Note: the PDK is modified. The flow below ran on ASAP7 with modified .lib files, in which the cells' delays, pin capacitances and power were randomly rescaled. The results are therefore not those of the original ASAP7. The other PDK files (.lef, .gds, wire RC) are unchanged.

[config.mk]
export PLATFORM = asap7
export DESIGN_NAME = cmd_packet_tx
export DESIGN_NICKNAME = d
export VERILOG_FILES = /design/src/rtl/cmd_packet_tx.sv
export SDC_FILE = /design/constraint.sdc
export NUM_CORES = 1
export LEC_CHECK = 0
export ABC_AREA = 1
export BC_NLDM_LIB_FILES = /design/modified/asap7sc7p5t_AO_RVT_FF_nldm_211120.lib /design/modified/asap7sc7p5t_INVBUF_RVT_FF_nldm_220122.lib /design/modified/asap7sc7p5t_OA_RVT_FF_nldm_211120.lib /design/modified/asap7sc7p5t_SIMPLE_RVT_FF_nldm_211120.lib /design/modified/asap7sc7p5t_SEQ_RVT_FF_nldm_220123.lib
export BUFFER_PORTS_ARGS = -buffer_cell BUFx2_ASAP7_75t_R
export CAP_MARGIN = 20
export CORE_AREA = 1.2 1.2 11 11.2
export CORNER = BC
export CTS_CLUSTER_SIZE = 10
export DETAILED_ROUTE_END_ITERATION = 12
export DIE_AREA = 0 0 12.2 12.4
export PLACE_DENSITY = 0.65
export SLEW_MARGIN = 20
export SYNTH_ARGS = -nofsm -noshare
export SYNTH_HDL_FRONTEND = slang
export SYNTH_SLANG_ARGS = --single-unit
[constraint.sdc]
# times in ps, capacitances in fF
create_clock -name clk -period 260 [get_ports clk]
set_clock_uncertainty 20 [all_clocks]
set_input_delay 52 -clock clk [delete_from_list [all_inputs] [get_ports clk]]
set_output_delay 52 -clock clk [all_outputs]
set_load 1 [all_outputs]
[src/rtl/cmd_packet_tx.sv]
// cmd_packet_tx: frames a latched 16-bit command as SYNC, cmd_hi, cmd_lo[, checksum]
// and feeds it to a byte-oriented UART transmitter, pacing on the rising edge of tx_done.
// Reports completion (cmd_snt) or a stalled transmitter (tx_err) as sticky flags.
module cmd_packet_tx #(
    parameter logic [7:0]  SYNC_BYTE = 8'hA5,
    parameter bit          CHK_EN    = 1'b1,
    parameter logic [15:0] TIMEOUT   = 16'd30000
) (
    input  logic        clk,
    input  logic        rst_n,
    input  logic        snd_cmd,
    input  logic [15:0] cmd,
    input  logic        tx_done,
    output logic        trmt,
    output logic [7:0]  tx_data,
    output logic        busy,
    output logic        cmd_snt,
    output logic        tx_err
);

    typedef enum logic [1:0] {
        IDLE,
        LOAD,
        WAIT
    } state_t;

    // Index of the final byte of the packet; the checksum byte is optional.
    localparam logic [1:0]  LAST     = CHK_EN ? 2'd3 : 2'd2;
    localparam logic [15:0] TMO_LAST = TIMEOUT - 16'd1;

    state_t      state_q, state_d;
    logic [15:0] cmd_reg_q, cmd_reg_d;
    logic [1:0]  byte_idx_q, byte_idx_d;
    logic [15:0] tmo_cnt_q, tmo_cnt_d;
    logic [7:0]  tx_data_q, tx_data_d;
    logic        cmd_snt_q, cmd_snt_d;
    logic        tx_err_q, tx_err_d;
    logic        tx_done_ff_q;
    logic        done_rise;

    // Packet byte selector: SYNC, command high, command low, inverted 8-bit sum.
    function automatic logic [7:0] pkt_byte(input logic [1:0] idx, input logic [15:0] c);
        logic [8:0] sum;
        sum = {1'b0, c[15:8]} + {1'b0, c[7:0]};
        case (idx)
            2'd0:    pkt_byte = SYNC_BYTE;
            2'd1:    pkt_byte = c[15:8];
            2'd2:    pkt_byte = c[7:0];
            default: pkt_byte = ~sum[7:0];
        endcase
    endfunction

    // Only a fresh low-to-high transition of tx_done counts; a level left high is ignored.
    assign done_rise = tx_done & ~tx_done_ff_q;

    // Next-state and datapath decode; every target defaults to holding its value.
    always_comb begin
        state_d    = state_q;
        cmd_reg_d  = cmd_reg_q;
        byte_idx_d = byte_idx_q;
        tmo_cnt_d  = tmo_cnt_q;
        tx_data_d  = tx_data_q;
        cmd_snt_d  = cmd_snt_q;
        tx_err_d   = tx_err_q;

        case (state_q)
            IDLE: begin
                if (snd_cmd) begin
                    cmd_reg_d  = cmd;
                    byte_idx_d = '0;
                    cmd_snt_d  = 1'b0;
                    tx_err_d   = 1'b0;
                    tx_data_d  = SYNC_BYTE;
                    state_d    = LOAD;
                end
            end

            LOAD: begin
                tmo_cnt_d = '0;
                state_d   = WAIT;
            end

            WAIT: begin
                tmo_cnt_d = tmo_cnt_q + 16'd1;
                // A rise arriving on the timeout cycle still counts as success.
                if (done_rise) begin
                    if (byte_idx_q == LAST) begin
                        cmd_snt_d = 1'b1;
                        state_d   = IDLE;
                    end else begin
                        byte_idx_d = byte_idx_q + 2'd1;
                        tx_data_d  = pkt_byte(byte_idx_q + 2'd1, cmd_reg_q);
                        state_d    = LOAD;
                    end
                end else if (tmo_cnt_q == TMO_LAST) begin
                    tx_err_d = 1'b1;
                    state_d  = IDLE;
                end
            end

            default: begin
                state_d = IDLE;
            end
        endcase
    end

    // State and datapath registers, cleared asynchronously.
    always_ff @(posedge clk or negedge rst_n) begin
        if (!rst_n) begin
            state_q      <= IDLE;
            cmd_reg_q    <= '0;
            byte_idx_q   <= '0;
            tmo_cnt_q    <= '0;
            tx_data_q    <= '0;
            cmd_snt_q    <= 1'b0;
            tx_err_q     <= 1'b0;
            tx_done_ff_q <= 1'b0;
        end else begin
            state_q      <= state_d;
            cmd_reg_q    <= cmd_reg_d;
            byte_idx_q   <= byte_idx_d;
            tmo_cnt_q    <= tmo_cnt_d;
            tx_data_q    <= tx_data_d;
            cmd_snt_q    <= cmd_snt_d;
            tx_err_q     <= tx_err_d;
            tx_done_ff_q <= tx_done;
        end
    end

    assign trmt    = (state_q == LOAD);
    assign busy    = (state_q != IDLE);
    assign tx_data = tx_data_q;
    assign cmd_snt = cmd_snt_q;
    assign tx_err  = tx_err_q;

endmodule

[asap7_excerpts/config.mk]
# Some lines of asap7/config.mk
# The design's config.mk overrides what is set with ?=.
export DONT_USE_CELLS          = *x1p*_ASAP7* *xp*_ASAP7*
export DONT_USE_CELLS          += SDF* ICG*
export MIN_ROUTING_LAYER       ?= M2
export MIN_CLK_ROUTING_LAYER   ?= M4
export MAX_ROUTING_LAYER       ?= M7
[asap7_excerpts/tech.lef]
# Some lines of asap7/lef/asap7_tech_1x_201209.lef
LAYER M1
  TYPE ROUTING ;
  DIRECTION VERTICAL ;
  PITCH 0.036 ;
  WIDTH 0.018 ;
END M1
LAYER M2
  TYPE ROUTING ;
  DIRECTION HORIZONTAL ;
  WIDTH 0.018 ;
  PITCH 0.045 0.036 ;
END M2
LAYER M3
  TYPE ROUTING ;
  DIRECTION VERTICAL ;
  PITCH 0.036 ;
  WIDTH 0.018 ;
END M3
LAYER M4
  TYPE ROUTING ;
  DIRECTION HORIZONTAL ;
  PITCH 0.048 ;
  WIDTH 0.024 ;
END M4
LAYER M5
  TYPE ROUTING ;
  DIRECTION VERTICAL ;
  PITCH 0.048 ;
  WIDTH 0.024 ;
END M5
LAYER M6
  TYPE ROUTING ;
  DIRECTION HORIZONTAL ;
  PITCH 0.064 ;
  WIDTH 0.032 ;
END M6
LAYER M7
  TYPE ROUTING ;
  DIRECTION VERTICAL ;
  PITCH 0.064 ;
  WIDTH 0.032 ;
  TYPE ROUTING ;
  DIRECTION VERTICAL ;
END M7
# Some lines of asap7/lef/asap7sc7p5t_28_R_1x_220121a.lef
SITE asap7sc7p5t
  CLASS CORE ;
  SIZE 0.054 BY 0.270 ;
END asap7sc7p5t
[asap7_excerpts/setRC.tcl]
# Some lines of asap7/setRC.tcl
# Resistance in kohm and capacitance in fF, per um of wire. Final timing uses extracted values instead.
set_layer_rc -layer M2 -resistance 4.62311E-02 -capacitance 1.84542E-01
set_layer_rc -layer M3 -resistance 3.63251E-02 -capacitance 1.53955E-01
set_layer_rc -layer M4 -resistance 2.03083E-02 -capacitance 1.89434E-01
set_layer_rc -layer M5 -resistance 1.93005E-02 -capacitance 1.71593E-01
set_layer_rc -layer M6 -resistance 1.18619E-02 -capacitance 1.76146E-01
set_layer_rc -layer M7 -resistance 1.25311E-02 -capacitance 1.47030E-01
set_wire_rc -signal -resistance 3.23151E-02 -capacitance 1.73323E-01
set_wire_rc -clock -resistance 5.13971E-02 -capacitance 1.44549E-01
[asap7_excerpts/modified/cells.lib]
/* modified .lib: these are not the original PDK's values */
/* An excerpt, not the whole library; the values are the modified ones that the flow read. It holds,
   for a selection of cell families, the type with the most total area after synthesis of run 1. It
   also covers part of the worst setup path after layout of run 1. Some of that path's arcs have
   their delay table, with only the index points near the path's slews and loads. The other tables
   are samples, cut to their first index points. Units and nominal conditions, the same in each
   file, are given once. Everything else is left out. */
/* /design/modified/asap7sc7p5t_AO_RVT_FF_nldm_211120.lib (modified) */
library (asap7sc7p5t_AO_RVT_FF_nldm_211120) {
  delay_model : table_lookup;
  capacitive_load_unit (1,ff);
  leakage_power_unit : "1pW";
  time_unit : "1ps";
  voltage_unit : "1V";
  input_threshold_pct_fall : 50;
  input_threshold_pct_rise : 50;
  nom_voltage : 0.77;
  output_threshold_pct_fall : 50;
  output_threshold_pct_rise : 50;
  slew_lower_threshold_pct_fall : 10;
  slew_lower_threshold_pct_rise : 10;
  slew_upper_threshold_pct_fall : 90;
  slew_upper_threshold_pct_rise : 90;
  lu_table_template (delay_template_7x7_x1) {
    variable_1 : input_net_transition;
    variable_2 : total_output_net_capacitance;
  }
  power_lut_template (power_template_7x7_x1) {
    variable_1 : input_transition_time;
    variable_2 : total_output_net_capacitance;
  }
  cell (AO21x1_ASAP7_75t_R) {
    area : 0.08748;
    leakage_power () {
      value : 107.44;
    }
    pin (Y) {
      direction : output;
      function : "(A1 * A2) + (B)";
      timing () {
        related_pin : "A1";
        timing_sense : positive_unate;
        timing_type : combinational;
        cell_rise (delay_template_7x7_x1) {
          index_1 ("5, 10");
          index_2 ("0.72, 1.44, 2.88");
          values ( \
            "11.5672, 13.7011, 17.5232", \
            "12.3908, 14.5282, 18.3452" \
          );
        }
      }
      internal_power () {
        related_pin : "B";
        when : "(!A1 * !A2)";
        rise_power (power_template_7x7_x1) {
          index_1 ("5, 10");
          index_2 ("0.72, 1.44");
          values ( \
            "0.0971591, 0.10173", \
            "0.092494, 0.0962551" \
          );
        }
      }
    }
    pin (A1) {
      direction : input;
      capacitance : 0.73781;
    }
    pin (A2) {
      direction : input;
      capacitance : 0.754666;
    }
    pin (B) {
      direction : input;
      capacitance : 0.755011;
    }
  }
}
/* /design/modified/asap7sc7p5t_INVBUF_RVT_FF_nldm_220122.lib (modified) */
library (asap7sc7p5t_INVBUF_RVT_FF_nldm_211120) {
  lu_table_template (delay_template_7x7_x1) {
    variable_1 : input_net_transition;
    variable_2 : total_output_net_capacitance;
  }
  cell (BUFx2_ASAP7_75t_R) {
    area : 0.0729;
    leakage_power () {
      value : 107.853;
    }
    pin (Y) {
      direction : output;
      function : "A";
    }
    pin (A) {
      direction : input;
      capacitance : 0.773236;
    }
  }
  cell (BUFx3_ASAP7_75t_R) {
    area : 0.08748;
    pin (Y) {
      direction : output;
      function : "A";
      timing () {
        related_pin : "A";
        timing_sense : positive_unate;
        timing_type : combinational;
        cell_rise (delay_template_7x7_x1) {
          index_1 ("5, 10, 20");
          index_2 ("1.44, 2.88");
          values ( \
            "13.9189, 15.9248", \
            "15.7534, 17.7331", \
            "18.9906, 20.994" \
          );
        }
        cell_fall (delay_template_7x7_x1) {
          index_1 ("20, 40");
          index_2 ("2.88, 5.76, 11.52, 23.04");
          values ( \
            "22.1776, 25.4352, 31.2101, 42.1092", \
            "27.8322, 31.2343, 37.1228, 48.0737" \
          );
        }
      }
    }
    pin (A) {
      direction : input;
      capacitance : 0.929307;
    }
  }
  cell (INVx1_ASAP7_75t_R) {
    area : 0.04374;
    leakage_power () {
      value : 63.6016;
    }
    pin (Y) {
      direction : output;
      function : "!A";
      timing () {
        related_pin : "A";
        timing_sense : negative_unate;
        timing_type : combinational;
        cell_rise (delay_template_7x7_x1) {
          index_1 ("5, 10");
          index_2 ("0.72, 1.44");
          values ( \
            "4.63325, 6.39499", \
            "5.95176, 7.89517" \
          );
        }
      }
    }
    pin (A) {
      direction : input;
      capacitance : 1.00506;
    }
  }
}
/* /design/modified/asap7sc7p5t_OA_RVT_FF_nldm_211120.lib (modified) */
library (asap7sc7p5t_OA_RVT_FF_nldm_211120) {
  lu_table_template (delay_template_7x7_x1) {
    variable_1 : input_net_transition;
    variable_2 : total_output_net_capacitance;
  }
  cell (OAI21x1_ASAP7_75t_R) {
    area : 0.11664;
    leakage_power () {
      value : 202.38;
    }
    pin (Y) {
      direction : output;
      function : "(!A1 * !A2) + (!B)";
      timing () {
        related_pin : "A1";
        timing_sense : negative_unate;
        timing_type : combinational;
        cell_rise (delay_template_7x7_x1) {
          index_1 ("5, 10");
          index_2 ("0.72, 1.44");
          values ( \
            "6.328, 7.91823", \
            "7.5775, 9.14278" \
          );
        }
      }
    }
    pin (A1) {
      direction : input;
      capacitance : 1.33835;
    }
    pin (A2) {
      direction : input;
      capacitance : 1.16523;
    }
    pin (B) {
      direction : input;
      capacitance : 1.4892;
    }
  }
}
/* /design/modified/asap7sc7p5t_SIMPLE_RVT_FF_nldm_211120.lib (modified) */
library (asap7sc7p5t_SIMPLE_RVT_FF_nldm_250407) {
  lu_table_template (delay_template_7x7) {
    variable_1 : input_net_transition;
    variable_2 : total_output_net_capacitance;
  }
  power_lut_template (power_template_7x7) {
    variable_1 : input_transition_time;
    variable_2 : total_output_net_capacitance;
  }
  cell (AND3x1_ASAP7_75t_R) {
    area : 0.08748;
    cell_leakage_power : 127.675;
    leakage_power () {
      value : 127.675;
    }
    pin (Y) {
      direction : output;
      function : "(A * B * C)";
      timing () {
        related_pin : "A";
        timing_sense : positive_unate;
        timing_type : combinational;
        cell_rise (delay_template_7x7) {
          index_1 ("5, 10");
          index_2 ("0.72, 1.44");
          values ( \
            "13.1482, 15.2851", \
            "14.1964, 16.3214" \
          );
        }
      }
    }
    pin (A) {
      direction : input;
      capacitance : 0.908118;
    }
    pin (B) {
      direction : input;
      capacitance : 0.851301;
    }
    pin (C) {
      direction : input;
      capacitance : 0.89713;
    }
  }
  cell (FAx1_ASAP7_75t_R) {
    area : 0.20412;
    cell_leakage_power : 210.874;
    leakage_power () {
      value : 210.874;
    }
    pin (CON) {
      direction : output;
      function : "(!A * !B) + (!A * !CI) + (!B * !CI)";
      timing () {
        related_pin : "A";
        timing_sense : negative_unate;
        timing_type : combinational;
        cell_rise (delay_template_7x7) {
          index_1 ("5, 10, 20");
          index_2 ("0.72, 1.44");
          values ( \
            "12.9224, 16.3999", \
            "14.1684, 17.6576", \
            "16.4476, 19.9366" \
          );
        }
      }
    }
    pin (SN) {
      direction : output;
      function : "(A * B * !CI) + (A * !B * CI) + (!A * B * CI) + (!A * !B * !CI)";
    }
    pin (A) {
      direction : input;
      capacitance : 2.26804;
    }
    pin (B) {
      direction : input;
      capacitance : 2.4886;
    }
    pin (CI) {
      direction : input;
      capacitance : 1.83293;
    }
  }
  cell (NAND2x1_ASAP7_75t_R) {
    area : 0.08748;
    cell_leakage_power : 135.822;
    leakage_power () {
      value : 135.822;
    }
    pin (Y) {
      direction : output;
      function : "(!A) + (!B)";
    }
    pin (A) {
      direction : input;
      capacitance : 1.17609;
    }
    pin (B) {
      direction : input;
      capacitance : 1.1778;
    }
  }
  cell (NAND2x2_ASAP7_75t_R) {
    area : 0.1458;
    pin (Y) {
      direction : output;
      function : "(!A) + (!B)";
      timing () {
        related_pin : "B";
        timing_sense : negative_unate;
        timing_type : combinational;
        cell_rise (delay_template_7x7) {
          index_1 ("5, 10, 20, 40");
          index_2 ("1.44, 2.88, 5.76");
          values ( \
            "8.11846, 10.8064, 15.9144", \
            "10.1414, 12.8536, 17.9859", \
            "13.018, 16.5949, 22.295", \
            "17.2425, 21.8918, 29.3738" \
          );
        }
      }
    }
    pin (A) {
      direction : input;
      capacitance : 2.28801;
    }
    pin (B) {
      direction : input;
      capacitance : 2.42172;
    }
  }
  cell (NOR2x1_ASAP7_75t_R) {
    area : 0.08748;
    cell_leakage_power : 84.4061;
    leakage_power () {
      value : 84.4061;
    }
    pin (Y) {
      direction : output;
      function : "(!A * !B)";
      timing () {
        related_pin : "A";
        timing_sense : negative_unate;
        timing_type : combinational;
        cell_rise (delay_template_7x7) {
          index_1 ("5, 10, 20");
          index_2 ("0.72, 1.44, 2.88");
          values ( \
            "5.90341, 7.54702, 10.7617", \
            "6.96379, 8.65986, 11.8906", \
            "8.3299, 10.3521, 13.942" \
          );
        }
      }
      internal_power () {
        related_pin : "B";
        rise_power (power_template_7x7) {
          index_1 ("5, 10, 20");
          index_2 ("0.72, 1.44");
          values ( \
            "0.769266, 0.787043", \
            "0.7495, 0.764243", \
            "0.746007, 0.753488" \
          );
        }
      }
    }
    pin (A) {
      direction : input;
      capacitance : 1.3618;
    }
    pin (B) {
      direction : input;
      capacitance : 1.38024;
    }
  }
  cell (OR2x2_ASAP7_75t_R) {
    area : 0.08748;
    cell_leakage_power : 182.626;
    leakage_power () {
      value : 182.626;
    }
    pin (Y) {
      direction : output;
      function : "(A) + (B)";
      timing () {
        related_pin : "A";
        timing_sense : positive_unate;
        timing_type : combinational;
        cell_rise (delay_template_7x7) {
          index_1 ("5, 10");
          index_2 ("1.44, 2.88, 5.76");
          values ( \
            "17.569, 20.466, 25.5731", \
            "19.4886, 22.3781, 27.4947" \
          );
        }
      }
    }
    pin (A) {
      direction : input;
      capacitance : 0.729131;
    }
    pin (B) {
      direction : input;
      capacitance : 0.726493;
    }
  }
  cell (TIEHIx1_ASAP7_75t_R) {
    area : 0.04374;
    cell_leakage_power : 1.91131;
    leakage_power () {
      value : 1.91131;
    }
    pin (H) {
      direction : output;
      function : "1";
    }
  }
  cell (XNOR2x2_ASAP7_75t_R) {
    area : 0.16038;
    cell_leakage_power : 154.365;
    leakage_power () {
      value : 154.365;
    }
    pin (Y) {
      direction : output;
      function : "(A * B) + (!A * !B)";
      timing () {
        related_pin : "A";
        timing_sense : non_unate;
        timing_type : combinational;
        cell_rise (delay_template_7x7) {
          index_1 ("5, 10");
          index_2 ("1.44, 2.88, 5.76");
          values ( \
            "21.3574, 23.6928, 27.8857", \
            "22.5474, 24.8884, 29.0771" \
          );
        }
      }
    }
    pin (A) {
      direction : input;
      capacitance : 1.07142;
    }
    pin (B) {
      direction : input;
      capacitance : 1.0042;
    }
  }
}
/* /design/modified/asap7sc7p5t_SEQ_RVT_FF_nldm_220123.lib (modified) */
library (asap7sc7p5t_SEQ_RVT_FF_nldm_220123) {
  lu_table_template (delay_template_7x7) {
    variable_1 : input_net_transition;
    variable_2 : total_output_net_capacitance;
  }
  power_lut_template (passive_power_template_7x1) {
    variable_1 : input_transition_time;
  }
  cell (DFFASRHQNx1_ASAP7_75t_R) {
    area : 0.37908;
    leakage_power () {
      value : 226.898;
    }
    pin (QN) {
      direction : output;
      function : "IQN";
      timing () {
        related_pin : "CLK";
        timing_sense : non_unate;
        timing_type : rising_edge;
        cell_fall (delay_template_7x7) {
          index_1 ("10, 20, 40");
          index_2 ("2.88, 5.76");
          values ( \
            "65.6805, 78.7779", \
            "69.4948, 82.5928", \
            "75.1219, 88.2305" \
          );
        }
      }
    }
    pin (CLK) {
      direction : input;
      capacitance : 0.558499;
      internal_power () {
        when : "(!D * !RESETN * !SETN * !QN)";
        rise_power (passive_power_template_7x1) {
          index_1 ("5, 10");
          values ( \
            "0.257565, 0.253838" \
          );
        }
      }
    }
    pin (D) {
      direction : input;
      capacitance : 0.692006;
    }
    pin (RESETN) {
      direction : input;
      capacitance : 0.891229;
    }
    pin (SETN) {
      direction : input;
      capacitance : 1.29255;
    }
    ff (IQN,IQNN) {
      clear : "!SETN";
      clocked_on : "CLK";
      next_state : "!D";
      preset : "!RESETN";
    }
  }
}
The following results are with the modified .lib, not the original.
Cells and area after synthesis of run 1, for the excerpt's cell types
Cells by type
  DFFASRHQNx1: number 47, area 17.817 um^2
  NOR2x1: number 49, area 4.287 um^2
  AO21x1: number 28, area 2.449 um^2
  INVx1: number 50, area 2.187 um^2
  AND3x1: number 21, area 1.837 um^2
  OAI21x1: number 14, area 1.633 um^2
  NAND2x1: number 10, area 0.875 um^2
  XNOR2x2: number 5, area 0.802 um^2
  FAx1: number 2, area 0.408 um^2
  BUFx2: number 5, area 0.364 um^2
  OR2x2: number 2, area 0.175 um^2
  TIEHIx1: number 1, area 0.044 um^2
  types not in the excerpt (21): number 75, area 9.054 um^2
  all cells: number 309, area 41.932 um^2

Worst setup path after layout of run 1, arc by arc
With extracted wires. A load is pins plus wire; the timer also models wire resistance, so a delay can differ from the table's value at that load.
Launch
  path type: register to output
  launch clock arrival: 52.5 ps
Arc by arc
  DFFASRHQNx1: arc CLK -> QN, edges rise -> fall, wire delay to the input 0.0 ps, input transition 39.5 ps, output load 3.11 fF, cell delay 75.9 ps, arrival at the output 128.5 ps
  BUFx3: arc A -> Y, edges fall -> fall, wire delay to the input 0.2 ps, input transition 38.8 ps, output load 6.39 fF, cell delay 31.3 ps, arrival at the output 160.0 ps
  NAND2x2: arc B -> Y, edges fall -> rise, wire delay to the input 0.5 ps, input transition 18.1 ps, output load 2.03 fF, cell delay 13.8 ps, arrival at the output 174.3 ps
  BUFx3: arc A -> Y, edges rise -> rise, wire delay to the input 0.1 ps, input transition 18.5 ps, output load 1.50 fF, cell delay 18.5 ps, arrival at the output 192.9 ps
At the end point
  data arrival time: 193.2 ps
  data required time: 188.0 ps
  slack: -5.2 ps

The following results are with the modified .lib, not the original.
==> results of run 1 <==
critical path: stages (launching register included):
cell and delay, ps:
DFFASRHQNx1 76, BUFx3 31, NAND2x2 14, BUFx3 19
layer usage:
layer / routed length, um / up-vias / GRT usage (%)
M4: 67 / 15 / 1.756
M5: 16 / 0 / 1.566
M7: 0 / - / 0
M2: 339 / 1662 / 15.93
M6: 0 / 0 / 0
M1: - / 1233 / -
M3: 356 / 139 / 12.41
Yosys cell counts:
cell type    instances  area share, %
AND2x2              13            2.7
AND2x4               1           0.35
AND3x1              21            4.4
AND4x1               3           0.73
AND5x1               1           0.28
AO21x1              28            5.8
AO21x2               1           0.24
AO22x1               2           0.63
AO32x1               2           0.56
AOI21x1             12            3.3
AOI22x1              4            1.4
BUFx12f              1           0.63
BUFx2                5           0.87
BUFx8                1           0.42
DFFASRHQNx1         47             42
FAx1                 2           0.97
INVx1               50            5.2
INVx2                1           0.14
INVx4                2           0.42
INVx5                1           0.24
MAJx2                1           0.31
NAND2x1             10            2.1
NOR2x1              49             10
NOR2x2               2           0.70
NOR3x1               1           0.38
OA21x2              10            2.4
OA22x2               5            1.7
OAI21x1             14            3.9
OAI22x1              7            2.4
OR2x2                2           0.42
TIEHIx1              1           0.10
XNOR2x2              5            1.9
XOR2x2               4            1.5
sequential cells by signal (all words and copies together) (netlist names):
signal / count
state_q: 2
tx_done_ff_q: 1
tmo_cnt_q: 16
byte_idx_q: 2
tx_data: 8
tx_err: 1
cmd_reg_q: 16
cmd_snt: 1
final timing paths:
path                                             to  slack, ps                startpoint
setup / recovery                               busy         -5    state_q[1]$_DFFE_PN0P_
hold reg to reg                 cmd_snt$_DFFE_PN0P_         31       cmd_snt$_DFFE_PN0P_
min in group asynchronous  tmo_cnt_q[3]$_DFFE_PN0P_         11                     rst_n
max in group asynchronous    tx_data[4]$_DFFE_PN0P_        164                     rst_n
hold / removal               state_q[0]$_DFFE_PN0P_         10                   snd_cmd
setup reg to reg             tx_data[4]$_DFFE_PN0P_          3  cmd_reg_q[8]$_DFFE_PN0P_
per-stage QoR:
stage	setup WS, ps	setup TNS (ps)	area, sq um	utilization (%)
floorplan	-10.88	-59.28	43.94	-
global placement	7.799	0	48.76	51.60
detailed placement	3.691	0	48.76	51.60
CTS	-6.593	-13.01	52.98	56.08
global route	-12.68	-36.43	53.57	56.70
finish	-5.218	-8.996	53.57	56.70
timing repair:
item / CTS / global route
setup buffers: 8 / 4
endpoints found under the hold margin: 39 / 1
pin swaps: 2 / 1
hold buffers: 38 / 1
cloned: 0 / 0
endpoints found under the setup margin: 9 / 10
resized for setup: 6 / 5
power breakdown:
group / internal (mW) / switching [mW]
logic: 0.580 / 0.650
registers: 0.273 / 0.118
clock network: 0.0464 / 0.0930
total: 0.900 / 0.861
area by class of cell:
cell class	count	share of cell area, %
Clock buffer	6	0.8165
Clock inverter	1	0.1089
Inverter	54	4.790
Multi-Input combinational cell	200	39.17
Sequential cell	47	33.26
Tap cell	72	3.919
Tie cell	47	3.838
Timing Repair Buffer	95	14.10
kinds of logic (layout without fill, tap and decap cells):
family | count (synthesis) | after routing
other cells | 1 | 47
compound gates | 85 | 85
simple gates | 103 | 103
flops | 47 | 47
buf+inv | 61 | 156
xor+xnor | 9 | 9
fa+ha+maj | 3 | 3
==> flow_metrics.py, run 1 <==
metrics = {
    "run_status": {
        "status": "complete, but fails checks",
        "violations": "setup timing",
    },
    "die": {
        "die_area_sq_um": 151.3,
        "std_cell_rows": 36,
        "dieHeight_um": 12.40,
        "coreArea_sq_um": 94.48,
        "fp.dieW_um": 12.20,
        "start_util_pct": 44.38,
        "ios": 32,
    },
    "critical_path": {
        "crit_type": "flip-flop to output port",
        "crit_path_max_fanout": 3,
        "critPathLaunchType": "flip-flop",
        "cp-end-kind": "output port",
        "worstPathArrival_ps": 193,
        "critPathRequiredTime_ps": 188,
        "reg2regPathDepth": 10,
    },
    "hold_path": {
        "whs_path_depth": 4,
        "min_path_type": "primary input to flip-flop",
    },
    "yosys": {
        "synthAdderAreaFrac_pct": 1.287,
        "synthXorXnorAreaFrac_pct": 3.442,
        "yosys_warnings": 1,
        "seq_area_frac_synth_pct": 42.49,
        "ys_ff_latch": 47,
        "synth_comb_area_leader": "compound AO/OA/AOI/OAI gates",
        "yosys.area_share.simple_pct": 22.25,
        "ys_types": 33,
        "synth_area_sq_um": 41.93,
        "syn_area_per_cell_sq_um": 0.1357,
        "synth_compound_gate_area_share_pct": 22.50,
        "synth_cells": 309,
    },
    "power_and_ir_drop": {
        "cellLeakagePower_nw": 40.46,
        "total_power_mw": 1.761,
        "ir_drop_v": 0.008855,
        "p_per_area_nw_per_um2": 32870,
    },
    "global_route": {
        "grt_pass1_vias": 2836,
        "grt_pass1_wl_um": 1285,
        "grt_max_degree": 34,
        "gr-total-overflow": 0,
        "grt.total_usage_pct": 6.461,
    },
    "detailed_routing": {
        "dr.pass1.iters": 4,
        "wl_per_cell_um": 1.492,
        "drtAntennaViolNets": 0,
        "drt_iter0_drc": 70,
        "drt_wl_total_um": 779,
        "vias": 3049,
        "drc": 0,
        "vias_per_cell": 5.841,
    },
    "clock_network": {
        "clock_path_buffers": 2,
        "cts-root-buf": "BUFx2",
        "cts_max_level": 2,
        "cts_sinks": 47,
        "cts_buffers": 5,
        "clk_latency_ps": 53,
        "cts_tree": "built",
        "clkTransAtPathRegs_ps": 39,
    },
    "final_layout": {
        "seq_area_sq_um": 17.82,
        "mostFrequentLayoutCell": "BUFx2",
        "syn_to_final_growth_pct": 27.75,
        "fin_nets": 472,
        "n_fill_cell": 542,
        "fin_cells": 522,
        "multi_input_area_sq_um": 20.98,
        "mostFrequentLayoutCells": "BUFx2, INVx1, NOR2x1, DFFASRHQNx1, TIEHIx1",
        "n_antenna_cell": 0,
        "drive_gt1_share_pct": 34.67,
    },
    "timing": {
        "hold_violations": 0,
        "whs_ps": 10.25,
        "maxSlewViolCount": 0,
        "finalCritPeriodShare_pct": 102.0,
        "max_freq_ghz": 3.770,
        "worstMarginPinSlew_ps": 96.06,
        "final.min_clock_period_ps": 265.2,
        "relSlewSlack_pct": 69.98,
        "rsz0062_at_grt": "yes",
        "worst_slack_ps": -5.218,
        "finalSetupViolCount": 2,
    },
    "placement": {
        "place.gp.congestion": 0.5376,
        "numPortBuffers": 31,
        "dp_hpwl_um": 586,
        "dp.cells": 464,
    },
    "run": {
        "maxCapViolCount": 0,
    },
}
No activity file was read; power rests on OpenSTA's default activity.
==> inputs of run 2 (changes only) <==
--- a/config.mk
+++ b/config.mk
@@ -9,12 +9,12 @@
 export BC_NLDM_LIB_FILES = /design/modified/asap7sc7p5t_AO_RVT_FF_nldm_211120.lib /design/modified/asap7sc7p5t_INVBUF_RVT_FF_nldm_220122.lib /design/modified/asap7sc7p5t_OA_RVT_FF_nldm_211120.lib /design/modified/asap7sc7p5t_SIMPLE_RVT_FF_nldm_211120.lib /design/modified/asap7sc7p5t_SEQ_RVT_FF_nldm_220123.lib
 export BUFFER_PORTS_ARGS = -buffer_cell BUFx2_ASAP7_75t_R
 export CAP_MARGIN = 20
-export CORE_AREA = 1.2 1.2 11 11.2
+export CORE_AREA = 1.2 1.2 10.2 10.4
 export CORNER = BC
 export CTS_CLUSTER_SIZE = 10
 export DETAILED_ROUTE_END_ITERATION = 12
-export DIE_AREA = 0 0 12.2 12.4
-export PLACE_DENSITY = 0.65
+export DIE_AREA = 0 0 11.4 11.6
+export PLACE_DENSITY = 0.74
 export SLEW_MARGIN = 20
 export SYNTH_ARGS = -nofsm -noshare
 export SYNTH_HDL_FRONTEND = slang
The following results are with the modified .lib, not the original.
==> run 2 against run 1 <==
Effect of this change: the run ends with hold timing, setup timing unresolved; worst setup slack got worse by 2.9 ps; global-route usage rose by 0.92 points; clock power barely moved.
==> flow_metrics.py, run 2 (same netlist as run 1, synthesis figures left out) <==
metrics = {
    "run_status": {
        "status": "complete, but fails checks",
        "violations": "hold timing, setup timing",
    },
    "critical_path": {
        "r2r_start": "state_q[1]$_DFFE_PN0P_",
        "worstPathArrival_ps": 196,
        "crit_type": "flip-flop to output port",
        "reg2regPathDepth": 9,
        "critPathRequiredTime_ps": 188,
        "cp-end-kind": "output port",
        "critPathLaunchType": "flip-flop",
        "ff2ff_setup_slack_ps": -0.02,
        "crit_path_max_fanout": 4,
        "cp-endpoint": "busy",
        "r2r-end": "byte_idx_q[1]$_DFFE_PN0P_",
        "startpoint": "state_q[1]$_DFFE_PN0P_",
    },
    "clock_network": {
        "cts_sinks": 47,
        "cts_buffers": 5,
        "cts_max_level": 2,
        "clock_path_buffers": 2,
        "cts_tree": "built",
        "cts-root-buf": "BUFx2",
        "clkTransAtPathRegs_ps": 42,
        "clk_latency_ps": 55,
    },
    "global_route": {
        "grt_use_m2_pct": 17.60,
        "grt_pass1_vias": 2853,
        "grt_util_m4_pct": 2.207,
        "grt_pass1_wl_um": 1304,
        "grt_max_degree": 48,
        "gr-total-overflow": 0,
        "grtUsagem3_pct": 14.41,
        "grt-busiest-layer": "M2",
        "grt.total_usage_pct": 7.380,
    },
    "placement": {
        "placed_area_sq_um": 48.43,
        "dp.cells": 457,
        "place.gp.congestion": 0.5575,
        "dp_hpwl_um": 568.9,
        "numPortBuffers": 31,
        "dp_worst_setup_slack_ps": 10.16,
    },
    "power_and_ir_drop": {
        "switchingPower_uw": 871.4,
        "p_per_area_nw_per_um2": 33380,
        "ir_drop_v": 0.008426,
        "pwr-share-clk_pct": 7.9,
        "p_int_uw": 902.3,
        "combPwrFrac_pct": 69.4,
        "cellLeakagePower_nw": 39.98,
        "switching_share_pct": 49.13,
        "p_seq_share_pct": 22.7,
    },
    "timing": {
        "finalCritPeriodShare_pct": 103.1,
        "maxSlewViolCount": 0,
        "max_freq_ghz": 3.730,
        "worst_slack_ps": -8.116,
        "whs_ps": -0.1061,
        "worstMarginPinSlew_ps": 192.5,
        "rsz0062_at_grt": "yes",
        "finalSetupViolCount": 2,
        "hold_violations": 1,
        "final.min_clock_period_ps": 268.1,
        "relSlewSlack_pct": 39.85,
    },
    "die": {
        "coreArea_sq_um": 79.39,
        "fp.dieW_um": 11.40,
        "die_area_sq_um": 132.2,
        "ios": 32,
        "dieHeight_um": 11.60,
        "std_cell_rows": 33,
        "start_util_pct": 52.82,
    },
    "detailed_routing": {
        "vias": 3084,
        "dr.pass1.iters": 3,
        "drt_iter0_drc": 61,
        "drc": 0,
        "vias_per_cell": 6.000,
        "wl_m3_um": 379,
        "drtAntennaViolNets": 0,
        "routed-wl-m4_um": 72,
        "drt_wl_total_um": 791,
        "wl_per_cell_um": 1.539,
        "m2_length_um": 320,
    },
    "final_layout": {
        "mostFrequentLayoutCell": "BUFx2",
        "n_antenna_cell": 0,
        "syn_to_final_growth_pct": 26.70,
        "stdcell_area_sq_um": 53.13,
        "drive_gt1_share_pct": 34.15,
        "final_util_pct": 66.92,
        "fin_cells": 514,
        "n_fill_cell": 459,
        "mostFrequentLayoutCells": "BUFx2, INVx1, NOR2x1, DFFASRHQNx1, TIEHIx1",
        "fin_nets": 470,
    },
    "run": {
        "maxCapViolCount": 0,
    },
    "hold_path": {
        "min_path_type": "primary input to async pin",
    },
}
==> run 2: cell types whose count changed in the layout (fill, tap and decap cells not counted) <==
cell	previous run	this run
BUFx2	74	70
BUFx6f	4	1
BUFx3	23	25
BUFx4f	0	2
INVx1	48	49
INVx2	3	2
INVx3	1	2
==> run 2: what timing repair did <==
item / CTS / global route
hold endpoints to repair: 20 / 0
setup endpoints to repair: 5 / 10
hold buffers: 36 / 0
setup buffers: 8 / 6
pin swaps: 3 / 8
gates resized for setup: 4 / 6
==> run 2: per-stage QoR <==
stage                     TNS [ps]  power (mW)
final                       -8.136       1.774
after global routing        -42.43       1.836
after CTS                   -6.786       1.713
after detailed placement         0       1.493
after global placement           0       1.484
after floorplan             -59.28       1.337
==> run 2: layout make-up <==
cell class | count | area [sq um] | share of cell area [%]
Clock buffer | 5 | 0.3645 | 0.6861
Clock inverter | 2 | 0.1312 | 0.2470
Inverter | 54 | 2.552 | 4.802
Multi-Input combinational cell | 200 | 20.98 | 39.49
Sequential cell | 47 | 17.82 | 33.53
Tap cell | 66 | 1.925 | 3.622
Tie cell | 47 | 2.056 | 3.869
Timing Repair Buffer | 93 | 7.305 | 13.75
==> run 2: worst min path at each step <==
stage | from | to | slack, ps | depth (start not counted)
4_1_cts | rst_n | tmo_cnt_q[5]$_DFFE_PN0P_ | 2 | 1
3_5_place_dp | cmd_snt$_DFFE_PN0P_ | cmd_snt$_DFFE_PN0P_ | 30 | 1
3_3_place_gp | cmd_snt$_DFFE_PN0P_ | cmd_snt$_DFFE_PN0P_ | 30 | 1
5_1_grt | rst_n | tmo_cnt_q[5]$_DFFE_PN0P_ | 1 | 1
6_report | rst_n | tmo_cnt_q[5]$_DFFE_PN0P_ | -0.1 | 1
2_1_floorplan | rst_n | byte_idx_q[0]$_DFFE_PN0P_ | 9 | 0
==> run 2: power by group through the flow <==
| stage | clock (mW) | combinational (mW) | sequential (mW) |
|---|---|---|---|
| 6_report | 0.141 | 1.23 | 0.403 |
| 5_1_grt | 0.148 | 1.28 | 0.409 |
| 4_1_cts | 0.142 | 1.17 | 0.402 |
| 3_5_place_dp | 0 | 1.08 | 0.414 |
| 3_3_place_gp | 0 | 1.07 | 0.413 |
| 2_1_floorplan | 0 | 0.926 | 0.411 |
==> run 2: critical path, stage by stage (launching register included) <==
cell and delay, ps:
DFFASRHQNx1 80, BUFx3 30, NAND2x2 12, BUFx3 19
==> run 2: per-layer routing <==
layer	part of all wire, %	vias up
M1	-	1230
M2	40	1697
M3	48	140
M4	9.1	17
M5	2.3	0
M6	0	0
M7	0	-
